## config.mk

```make
export PLATFORM = ihp-sg13g2
export DESIGN_NAME = ultrasonic_ranger_mc
export DESIGN_NICKNAME = d
export VERILOG_FILES = /design/src/rtl/ultrasonic_ranger_mc.sv
export SDC_FILE = /design/constraint.sdc
export NUM_CORES = 1
export LEC_CHECK = 0
export BUFFER_PORTS_ARGS = -buffer_cell sg13g2_buf_1
export CAP_MARGIN = 15
export CORE_MARGIN = 25
export CORE_UTILIZATION = 45
export DETAILED_ROUTE_END_ITERATION = 8
export GPL_TIMING_DRIVEN = 0
export SLEW_MARGIN = 25
export SYNTH_ARGS = -nofsm -noshare
export SYNTH_HDL_FRONTEND = slang
export SYNTH_SLANG_ARGS = --single-unit
```

## constraint.sdc

```tcl
create_clock -name clk -period 2.46 [get_ports clk]
set_input_delay 0.246 -clock clk [delete_from_list [all_inputs] [get_ports clk]]
set_output_delay 0.246 -clock clk [all_outputs]
set_load 0.05 [all_outputs]
```

## src/rtl/ultrasonic_ranger_mc.sv

```systemverilog
// Multi-channel ultrasonic ranger. Channels are served round-robin: trigger
// pulse, echo timing in microseconds, divider-free cm conversion, timeout flags.
module ultrasonic_ranger_mc #(
    parameter int CLK_HZ     = 27000000,
    parameter int N_CH       = 4,
    parameter int TRIG_US    = 10,
    parameter int PERIOD_US  = 60000,
    parameter int TIMEOUT_US = 30000,
    parameter int US_PER_CM  = 58,
    parameter int DIST_W     = 10,
    parameter int CH_W       = 4
) (
    input  logic                   clk,
    input  logic                   rst,
    input  logic                   enable,
    input  logic [N_CH-1:0]        echo,
    output logic [N_CH-1:0]        trig,
    output logic [N_CH*DIST_W-1:0] dist_cm,
    output logic                   dist_valid,
    output logic [CH_W-1:0]        dist_ch,
    output logic [N_CH-1:0]        timeout,
    output logic                   busy
);
    localparam int DIV       = CLK_HZ / 1000000;
    localparam int TRIG_CLKS = TRIG_US * DIV;
    localparam int PRE_W     = (DIV > 1) ? $clog2(DIV) : 1;
    localparam int TRG_W     = $clog2(TRIG_CLKS + 1);
    localparam int PER_W     = $clog2(PERIOD_US + 1);
    localparam int US_W      = $clog2(TIMEOUT_US + 1);
    localparam int SUB_W     = (US_PER_CM > 1) ? $clog2(US_PER_CM) : 1;

    localparam logic [PRE_W-1:0]  PRE_LAST  = PRE_W'(DIV - 1);
    localparam logic [TRG_W-1:0]  TRIG_LAST = TRG_W'(TRIG_CLKS - 1);
    localparam logic [PER_W-1:0]  PER_END   = PER_W'(PERIOD_US);
    localparam logic [PER_W-1:0]  PER_PRE   = PER_W'(PERIOD_US - 1);
    localparam logic [US_W-1:0]   US_END    = US_W'(TIMEOUT_US);
    localparam logic [SUB_W-1:0]  SUB_LAST  = SUB_W'(US_PER_CM - 1);
    localparam logic [DIST_W-1:0] CM_MAX    = '1;
    localparam logic [CH_W-1:0]   CH_LAST   = CH_W'(N_CH - 1);

    typedef enum logic [2:0] {
        S_IDLE,
        S_TRIG,
        S_WAIT_RISE,
        S_MEASURE,
        S_GAP
    } state_t;

    state_t              r_state;
    state_t              w_state_next;
    logic [CH_W-1:0]     r_ch;
    logic [CH_W-1:0]     w_ch_next;
    logic [N_CH-1:0]     r_sync1;
    logic [N_CH-1:0]     r_sync2;
    logic [PRE_W-1:0]    r_pre;
    logic [TRG_W-1:0]    r_trig_cnt;
    logic [PER_W-1:0]    r_period;
    logic [US_W-1:0]     r_us;
    logic [SUB_W-1:0]    r_sub;
    logic [DIST_W-1:0]   r_cm;
    logic [N_CH-1:0]     r_trig;
    logic [N_CH*DIST_W-1:0] r_dist;
    logic                r_valid;
    logic [CH_W-1:0]     r_dist_ch;
    logic [N_CH-1:0]     r_timeout;

    logic                w_us_tick;
    logic                w_echo_sel;
    logic                w_us_expired;
    logic                w_period_done;
    logic                w_enter_trig;
    logic                w_enter_wait;
    logic                w_enter_meas;
    logic                w_done_ok;
    logic                w_done_to;
    logic [N_CH-1:0]     w_trig_next;
    logic [SUB_W-1:0]    w_sub_base;
    logic [SUB_W-1:0]    w_sub_next;
    logic [DIST_W-1:0]   w_cm_base;
    logic [DIST_W-1:0]   w_cm_next;

    assign w_us_tick     = (r_pre == PRE_LAST);
    assign w_us_expired  = (r_us == US_END);
    // Look one tick ahead so consecutive trigger starts are exactly PERIOD_US apart.
    assign w_period_done = (r_period == PER_END) || (w_us_tick && (r_period == PER_PRE));

    always_comb begin
        w_echo_sel = 1'b0;
        for (int k = 0; k < N_CH; k++) begin
            if (r_ch == CH_W'(k)) w_echo_sel = r_sync2[k];
        end
    end

    always_comb begin
        w_state_next = r_state;
        w_ch_next    = r_ch;
        w_enter_trig = 1'b0;
        w_enter_wait = 1'b0;
        w_enter_meas = 1'b0;
        w_done_ok    = 1'b0;
        w_done_to    = 1'b0;
        case (r_state)
            S_IDLE: begin
                if (enable) begin
                    w_state_next = S_TRIG;
                    w_enter_trig = 1'b1;
                end
            end
            S_TRIG: begin
                if (r_trig_cnt == TRIG_LAST) begin
                    w_state_next = S_WAIT_RISE;
                    w_enter_wait = 1'b1;
                end
            end
            S_WAIT_RISE: begin
                if (w_echo_sel) begin
                    w_state_next = S_MEASURE;
                    w_enter_meas = 1'b1;
                end else if (w_us_expired) begin
                    w_state_next = S_GAP;
                    w_done_to    = 1'b1;
                end
            end
            S_MEASURE: begin
                if (!w_echo_sel) begin
                    w_state_next = S_GAP;
                    w_done_ok    = 1'b1;
                end else if (w_us_expired) begin
                    w_state_next = S_GAP;
                    w_done_to    = 1'b1;
                end
            end
            S_GAP: begin
                if (w_period_done) begin
                    w_ch_next = (r_ch == CH_LAST) ? '0 : r_ch + 1'b1;
                    if (enable) begin
                        w_state_next = S_TRIG;
                        w_enter_trig = 1'b1;
                    end else begin
                        w_state_next = S_IDLE;
                    end
                end
            end
            default: w_state_next = S_IDLE;
        endcase
    end

    always_comb begin
        w_trig_next = '0;
        for (int k = 0; k < N_CH; k++) begin
            w_trig_next[k] = (w_state_next == S_TRIG) && (w_ch_next == CH_W'(k));
        end
    end

    // The tick in the rise-detect cycle is counted so W us of echo gives exactly W ticks.
    always_comb begin
        w_sub_base = w_enter_meas ? '0 : r_sub;
        w_cm_base  = w_enter_meas ? '0 : r_cm;
        w_sub_next = w_sub_base;
        w_cm_next  = w_cm_base;
        if (w_us_tick && (w_enter_meas || (r_state == S_MEASURE))) begin
            if (w_sub_base == SUB_LAST) begin
                w_sub_next = '0;
                if (w_cm_base != CM_MAX) w_cm_next = w_cm_base + 1'b1;
            end else begin
                w_sub_next = w_sub_base + 1'b1;
            end
        end
    end

    always_ff @(posedge clk) begin
        if (rst) begin
            r_state    <= S_IDLE;
            r_ch       <= '0;
            r_sync1    <= '0;
            r_sync2    <= '0;
            r_pre      <= '0;
            r_trig_cnt <= '0;
            r_period   <= '0;
            r_us       <= '0;
            r_sub      <= '0;
            r_cm       <= '0;
        end else begin
            r_state <= w_state_next;
            r_ch    <= w_ch_next;
            r_sync1 <= echo;
            r_sync2 <= r_sync1;
            r_sub   <= w_sub_next;
            r_cm    <= w_cm_next;

            if (w_enter_trig || w_us_tick) r_pre <= '0;
            else                           r_pre <= r_pre + 1'b1;

            if (w_enter_trig)              r_trig_cnt <= '0;
            else if (r_state == S_TRIG)    r_trig_cnt <= r_trig_cnt + 1'b1;

            if (w_enter_trig)                          r_period <= '0;
            else if (w_us_tick && r_period != PER_END) r_period <= r_period + 1'b1;

            if (w_enter_wait)                      r_us <= '0;
            else if (w_us_tick && r_us != US_END)  r_us <= r_us + 1'b1;
        end
    end

    always_ff @(posedge clk) begin
        if (rst) begin
            r_trig    <= '0;
            r_dist    <= '0;
            r_valid   <= 1'b0;
            r_dist_ch <= '0;
            r_timeout <= '0;
        end else begin
            r_trig  <= w_trig_next;
            r_valid <= w_done_ok || w_done_to;
            if (w_done_ok || w_done_to) r_dist_ch <= r_ch;
            for (int k = 0; k < N_CH; k++) begin
                if (r_ch == CH_W'(k)) begin
                    if (w_done_ok) begin
                        r_dist[k*DIST_W +: DIST_W] <= r_cm;
                        r_timeout[k]               <= 1'b0;
                    end else if (w_done_to) begin
                        r_timeout[k] <= 1'b1;
                    end
                end
            end
        end
    end

    assign trig       = r_trig;
    assign dist_cm    = r_dist;
    assign dist_valid = r_valid;
    assign dist_ch    = r_dist_ch;
    assign timeout    = r_timeout;
    assign busy       = (r_state != S_IDLE);

endmodule

```

==> impl_metrics.tcl, run 1 <==
set metrics [dict create \
    status "complete, but fails checks" \
    violated_checks "max-fanout violations" \
    worst_setup_hold_path_clk_slew_ns 0.02 \
    fillers 1403 \
    dr_pass1_iterations 4 \
    number_of_pins_exceeding_their_max_slew_limit_in_the_final_report 0 \
    chipHeight_um 212 \
    maxClockFrequency_mhz 572 \
    finalCoreUtilization_pct 58.1 \
    drc 0 \
    design.core.area_mm2 0.0257 \
    critPathArrivalTime_ns 2.00 \
    worst_slew_margin_rel_pct 86.7 \
    finalWorstSetupSlack_ns 0.711 \
    final_layout_size_suffix_gt1_share_pct 9.33 \
    boundaryPins 61 \
    hold_path_depth 2 \
    worstHoldPathType "in -> reg" \
    synth.cells.most_frequent "sg13g2_dfrbpq_1, sg13g2_nor2_1, sg13g2_and2_1, sg13g2_mux2_1, sg13g2_nand2_1" \
    power_leakage_uw 0.750 \
    synth_top_area_cell "sg13g2_dfrbpq_1" \
    fp.dieArea_mm2 0.0451 \
    tightest_slew_ns 0.334 \
    reg2reg_setup_slack_ns 0.71 \
    tap-cell-count 0 \
    finish.net_count 930 \
    post_synth_inst_count 658 \
    gr-usage-all-layers_pct 6.64 \
    cts_hold_buf 0 \
    worst-endpoint-required_ns 2.71 \
    fin_skew_ns 0.00623 \
    final_cells 922 \
    area.growth.synth_to_final_pct 25.8 \
    postSynthRegisterBits 129 \
    rsz_0062_raised_after_global_routing "no" \
    drv_cap 0 \
    worstHoldEndpoint "r_sync1[0]" \
    antenna_found_initial 0 \
    clk_path_buf_depth 3 \
    cp_class "reg -> reg" \
    r2r_start "r_ch[2]" \
    drtIter0Drc 207 \
    synth-seq-area-share_pct 53.3 \
    placementRows 42 \
    crit_path_end_kind "flop" \
    postCtsSetupBuffers 0 \
    numClockSinks 129 \
    netlist-cell-type-count 37 \
    starting_density_of_the_core_pct 46.2 \
    timing.reg2reg.worst_path_depth 9 \
    pin_count_of_the_biggest_net_entering_global_routing 17 \
    max_fanout_violation_count 1 \
    gp_routability_congestion 0.503 \
    worstPathMaxFanout 8 \
    cts_made_buffers 49 \
    grt_pass1_vias 5351 \
    synth_warnings 1 \
    port-buffer-count 59 \
    synth_area_per_cell_um2 18.0 \
    cts_tree "done" \
    fin_setup_tns_ns 0 \
    yosysMostFrequentCell "sg13g2_dfrbpq_1" \
    post-synth-top-area-fraction_pct 53.3 \
    cts_root_buf "sg13g2_buf_8" \
    worst_setup_path_start_kind "flop" \
    grt_remaining_overflow 0 \
    dp.final_hpwl_mm 16.4 \
    antennaDiodeCount 0 \
    placedInstanceArea_mm2 0.0134 \
    post_cts_resize_count 0 \
    route.vias.total 4995 \
    mappedNetlistArea_mm2 0.0119 \
    wl_mm 21.7 \
    report.final.setup_viol 0 \
    flip_flop_cell_with_the_highest_count_after_synthesis "sg13g2_dfrbpq_1" \
    worstSkewPairLatency_ns 0.37 \
    vdd_drop_max_mv 7.42 \
    die_width_um 212 \
    grt_first_pass_wirelength_mm 34.8 \
    final_period_minus_worst_setup_slack_ns 1.75 \
    antenna_left 0 \
    crit-reg2reg-capture "dist_cm[21]" \
    p_per_area_mw_per_mm2 379 \
    period_share_pct 71.1 \
    worstHoldStart "echo[0]" \
    routedWlPerCell_um 23.5 \
    report.final.hold_viol_count 0 \
    avgViaCountPerCell 5.42 \
    placedCellCount 872 \
    design_area_mm2 0.0149 \
    synth_area_leaders "sg13g2_dfrbpq_1, sg13g2_mux2_1, sg13g2_and2_1" \
    worst_setup_slack_post_dpl_ns 0.722 \
    h-tree-depth 5 \
]
## cell usage in the layout, fill, tap and decap left out, types with 4 or more instances in the layout
cell type,count
sg13g2_o21ai_1,13
sg13g2_dfrbpq_1,129
sg13g2_nor4_1,9
sg13g2_and3_1,8
sg13g2_and2_1,56
sg13g2_buf_16,16
sg13g2_nor2_1,65
sg13g2_nand3_1,27
sg13g2_and4_1,9
sg13g2_nor2b_1,23
sg13g2_tiehi,129
sg13g2_or4_1,4
sg13g2_nor3_1,29
sg13g2_xnor2_1,26
sg13g2_nand3b_1,4
sg13g2_nand2_1,36
sg13g2_buf_8,39
sg13g2_buf_1,116
sg13g2_mux2_1,43
sg13g2_inv_1,18
sg13g2_xor2_1,21
sg13g2_nand4_1,22
sg13g2_buf_2,14
sg13g2_a21oi_1,24
sg13g2_nand2b_1,12
sg13g2_or2_1,7
## final cells by class
class,count,area [µm²],share of cell area (%)
clock inverters,1,5.44,0.0365
tie cells,129,936,6.27
multi-input cells,458,4910,32.9
plain buffers,53,530,3.55
inverters,17,92.5,0.620
flip-flops and latches,129,6320,42.3
repair buffers,86,624,4.18
clock buffers,49,1500,10.1
## where the power goes
group / internal (µW) / total, µW / switching, µW
logic: 23.3 / 92.0 / 68.6
registers: 2860 / 2860 / 4.71
clock network: 1920 / 2700 / 778
total: 4810 / 5660 / 851
## cell families (layout without fill, tap and decap cells)
family / count (synthesis) / after routing / share of synthesized area (%)
AO/OA/AOI/OAI: 44 / 44 / 3.61
XOR/XNOR: 47 / 47 / 5.75
buffers and inverters: 70 / 206 / 5.25
flip-flops: 129 / 129 / 53.3
multiplexers: 46 / 46 / 7.08
other: 1 / 129 / 0.0612
AND/OR/NAND/NOR: 321 / 321 / 25.0
## through the flow
| stage | hold WS (ns) | total power (µW) |
|---|---|---|
| after global routing | 0.00831 | 5810 |
| after global placement | 0.250 | 2970 |
| final | 0.0280 | 5660 |
| after floorplan | 0.246 | 2950 |
| after CTS | 0.0124 | 5690 |
| after detailed placement | 0.250 | 2970 |
## critical path, stage by stage (launching register included)
cell	delay, ns
sg13g2_dfrbpq_1	0.16
sg13g2_buf_2	0.10
sg13g2_nor3_1	0.25
sg13g2_nand2_2	0.17
sg13g2_and2_1	0.16
sg13g2_nand3_1	0.09
sg13g2_buf_2	0.13
sg13g2_buf_1	0.26
sg13g2_mux2_1	0.23
sg13g2_and2_1	0.08
## sequential cells by signal, summed over array words and instances, names as in the netlist
register and cells:
r_sync2 4, timeout 4, trig 4, dist_cm 40, dist_ch 4, dist_valid 1
r_cm 10, r_state 3, r_ch 4, r_sub 6, r_pre 5, r_sync1 4
r_us 15, r_trig_cnt 9, r_period 16
## metal layers
layer	share of wire [%]	vias up	wire length (µm)	global-route usage (%)
Metal5	0	-	0	0
Metal3	44	71	9520	10.7
Metal4	1.8	0	384	0
Metal1	-	2722	-	-
Metal2	54	2202	11800	16.5
## how the worst max path moves through the flow
stage | start | to | slack (ns) | cells past startpoint
after global placement | r_pre[2] | trig[3] | 0.91 | 8
final | r_ch[2] | dist_cm[21] | 0.71 | 9
after CTS | r_ch[2] | dist_cm[21] | 0.71 | 9
after floorplan | r_pre[2] | trig[3] | 1.07 | 8
after global routing | r_ch[2] | dist_cm[22] | 0.57 | 9
after detailed placement | r_ch[2] | dist_cm[22] | 0.72 | 9
Note: power is estimated with default switching activity, not from simulation.
==> inputs of run 2 (changes only) <==
ABC_AREA = 1   (was not set)
PLACE_DENSITY = 0.65   (was not set)
clock period = 1.65 ns   (was 2.46 ns; I/O delays follow)
==> impl_metrics.tcl, run 2 <==
set metrics [dict create \
    status "complete, but fails checks" \
    violated_checks "max-fanout violations" \
    crit_path_max_incr_delay_ns 0.22 \
    grt_first_pass_wirelength_mm 33.0 \
    top_usage_layer "Metal2" \
    number_of_pins_exceeding_their_max_slew_limit_in_the_final_report 0 \
    worst_setup_hold_path_clk_slew_ns 0.03 \
    layout_commonest_cell "sg13g2_buf_1" \
    fp.dieArea_mm2 0.0429 \
    grt_remaining_overflow 0 \
    synth_area_per_cell_um2 15.6 \
    design_area_mm2 0.0151 \
    slowest_cell_on_the_critical_path "sg13g2_nor4_2" \
    pin_count_of_the_biggest_net_entering_global_routing 17 \
    cp_class "reg -> reg" \
    synth_area_leaders "sg13g2_dfrbpq_1, sg13g2_a21oi_1, sg13g2_nand2_1" \
    synth_top_area_cell "sg13g2_dfrbpq_1" \
    antenna_found_initial 0 \
    finalCoreUtilization_pct 62.4 \
    fin_skew_ns 0.00381 \
    antenna_left 0 \
    boundaryPins 61 \
    mappedNetlistArea_mm2 0.0111 \
    tap-cell-count 0 \
    cts_made_buffers 49 \
    dp.final_hpwl_mm 15.5 \
    cts_tree "done" \
    port-buffer-count 59 \
    tightest_slew_ns 0.394 \
    h-tree-depth 5 \
    cts_root_buf "sg13g2_buf_8" \
    clk_path_buf_depth 3 \
    flip_flop_cell_with_the_highest_count_after_synthesis "sg13g2_dfrbpq_1" \
    routedWlPerCell_um 20.8 \
    critPathArrivalTime_ns 1.90 \
    max_fanout_violation_count 1 \
    avgViaCountPerCell 5.16 \
    final_layout_size_suffix_gt1_share_pct 14.6 \
    post-synth-top-area-fraction_pct 56.8 \
    vdd_drop_max_mv 20.7 \
    antennaDiodeCount 0 \
    finish.net_count 1055 \
    grt_pass1_vias 5355 \
    starting_density_of_the_core_pct 45.9 \
    crit_path_end_kind "flop" \
    post_synth_inst_count 713 \
    fillers 1272 \
    design.core.area_mm2 0.0243 \
    maxClockFrequency_mhz 606 \
    placedInstanceArea_mm2 0.0126 \
    die_width_um 207 \
    area.growth.synth_to_final_pct 36.0 \
    final_period_minus_worst_setup_slack_ns 1.65 \
    worst_setup_path_start_kind "flop" \
    worstSkewPairLatency_ns 0.36 \
    yosysMostFrequentCell "sg13g2_dfrbpq_1" \
    gp_routability_congestion 0.530 \
    drc 0 \
    drtIter0Drc 257 \
    register_area_mm2 0.00633 \
    numClockSinks 129 \
    design_power_total_uw 8420 \
    postSynthRegisterBits 129 \
    synth_warnings 1 \
    multi_input_area_mm2 0.00436 \
    wl_mm 21.8 \
    synth-seq-area-share_pct 56.8 \
    use_metal3_pct 11.7 \
    worst_path_most_repeated_cell "sg13g2_nand3_1" \
    layout_common_cells "sg13g2_buf_1, sg13g2_tiehi, sg13g2_dfrbpq_1, sg13g2_inv_1, sg13g2_a21oi_1" \
    placementRows 41 \
    report.final.hold_viol_count 0 \
    p_per_area_mw_per_mm2 556 \
    finalWorstSetupSlack_ns 0.000971 \
    period_share_pct 99.9 \
    worstPathCellList "nand2b_2 -> nor4_2 -> buf_2 -> buf_8 -> nand3_1 -> nor4_2 -> nand3_1 -> buf_4 -> nor2_2 -> nand3_1 -> nand2_2 -> nand2_2 -> nor2b_2" \
    drv_cap 0 \
    worstPathMaxFanout 4 \
    rsz_0062_raised_after_global_routing "yes" \
    grt_util_metal2_pct 15.4 \
    synth.cells.most_frequent "sg13g2_dfrbpq_1, sg13g2_inv_1, sg13g2_nand2_1, sg13g2_a21oi_1, sg13g2_nor2_1" \
    gr-usage-all-layers_pct 6.69 \
    report.final.setup_viol 0 \
    use_metal4_pct 0 \
    netlist-cell-type-count 31 \
    worst-endpoint-required_ns 1.90 \
    fin_setup_tns_ns 0 \
    dr_pass1_iterations 4 \
    largest_register_ff_count 40 \
    chipHeight_um 207 \
    route.vias.total 5398 \
    worstHoldPathType "in -> reg" \
    worst_slew_margin_rel_pct 84.3 \
    worst_setup_slack_post_dpl_ns -0.265 \
    power_leakage_uw 0.653 \
]
## run 2: report_power, final
group,total (µW),internal (µW),switching (µW)
registers,4270,4260,6.39
clock network,4000,2870,1130
logic,156,44.5,111
total,8420,7170,1250
## run 2: layer usage
metal   up-vias  wire, µm  part of all wire (%)
Metal5        -         2                0.0092
Metal4        2       449                   2.1
Metal3       72     10000                    46
Metal2     2324     11300                    52
Metal1     3000         -                     -
## run 2: layout make-up
class,instances,area share [%]
clock buffers,49,9.94
tie cells,129,6.19
inverters,95,3.58
clock inverters,1,0.0360
multi-input cells,464,28.8
plain buffers,23,1.17
repair buffers,157,8.43
flip-flops and latches,129,41.9
## run 2: timing repair
action                                  in CTS  in global routing
setup buffers                               21                 52
hold buffers                                 4                  0
pin swaps                                    6                 29
resized for setup                           23                 61
endpoints found under the hold margin        4                  0
endpoints found under the setup margin      58                 94
## run 2: kinds of logic (layout without fill, tap and decap cells)
family | after synthesis | in the layout | share of synthesized area (%)
and+or+nand+nor | 328 | 328 | 25.3
AOI/OAI and AO/OA | 129 | 129 | 10.6
DFF | 129 | 129 | 56.8
buffers and inverters | 119 | 325 | 6.25
xor gates and xnor gates | 7 | 7 | 0.913
other | 1 | 129 | 0.0652
## run 2: path summary, 6_finish.rpt
path | startpoint | to | slack (ns) | cells after the start
setup / recovery | r_pre[0] | r_us[14] | 0.001 | 13
hold / removal | enable | r_state[0] | 0.04 | 3
hold reg to reg | r_sync1[3] | r_sync2[3] | 0.25 | 1
setup reg to reg | r_pre[0] | r_us[14] | 0.001 | 13
## run 2: critical path, delay by kind of cell (launching register included)
kind                   cells  cell delay, ns
AND/OR/NAND/NOR           10            1.01
buffers and inverters      3            0.34
flip-flops                 1            0.19
## run 2: per-stage QoR
stage | hold WS (ns) | instances
2_1_floorplan | 0.246 | 841
3_3_place_gp | 0.249 | 900
3_5_place_dp | 0.249 | 922
4_1_cts | 0.0454 | 996
5_1_grt | 0.0257 | 1047
6_report | 0.0423 | 1047
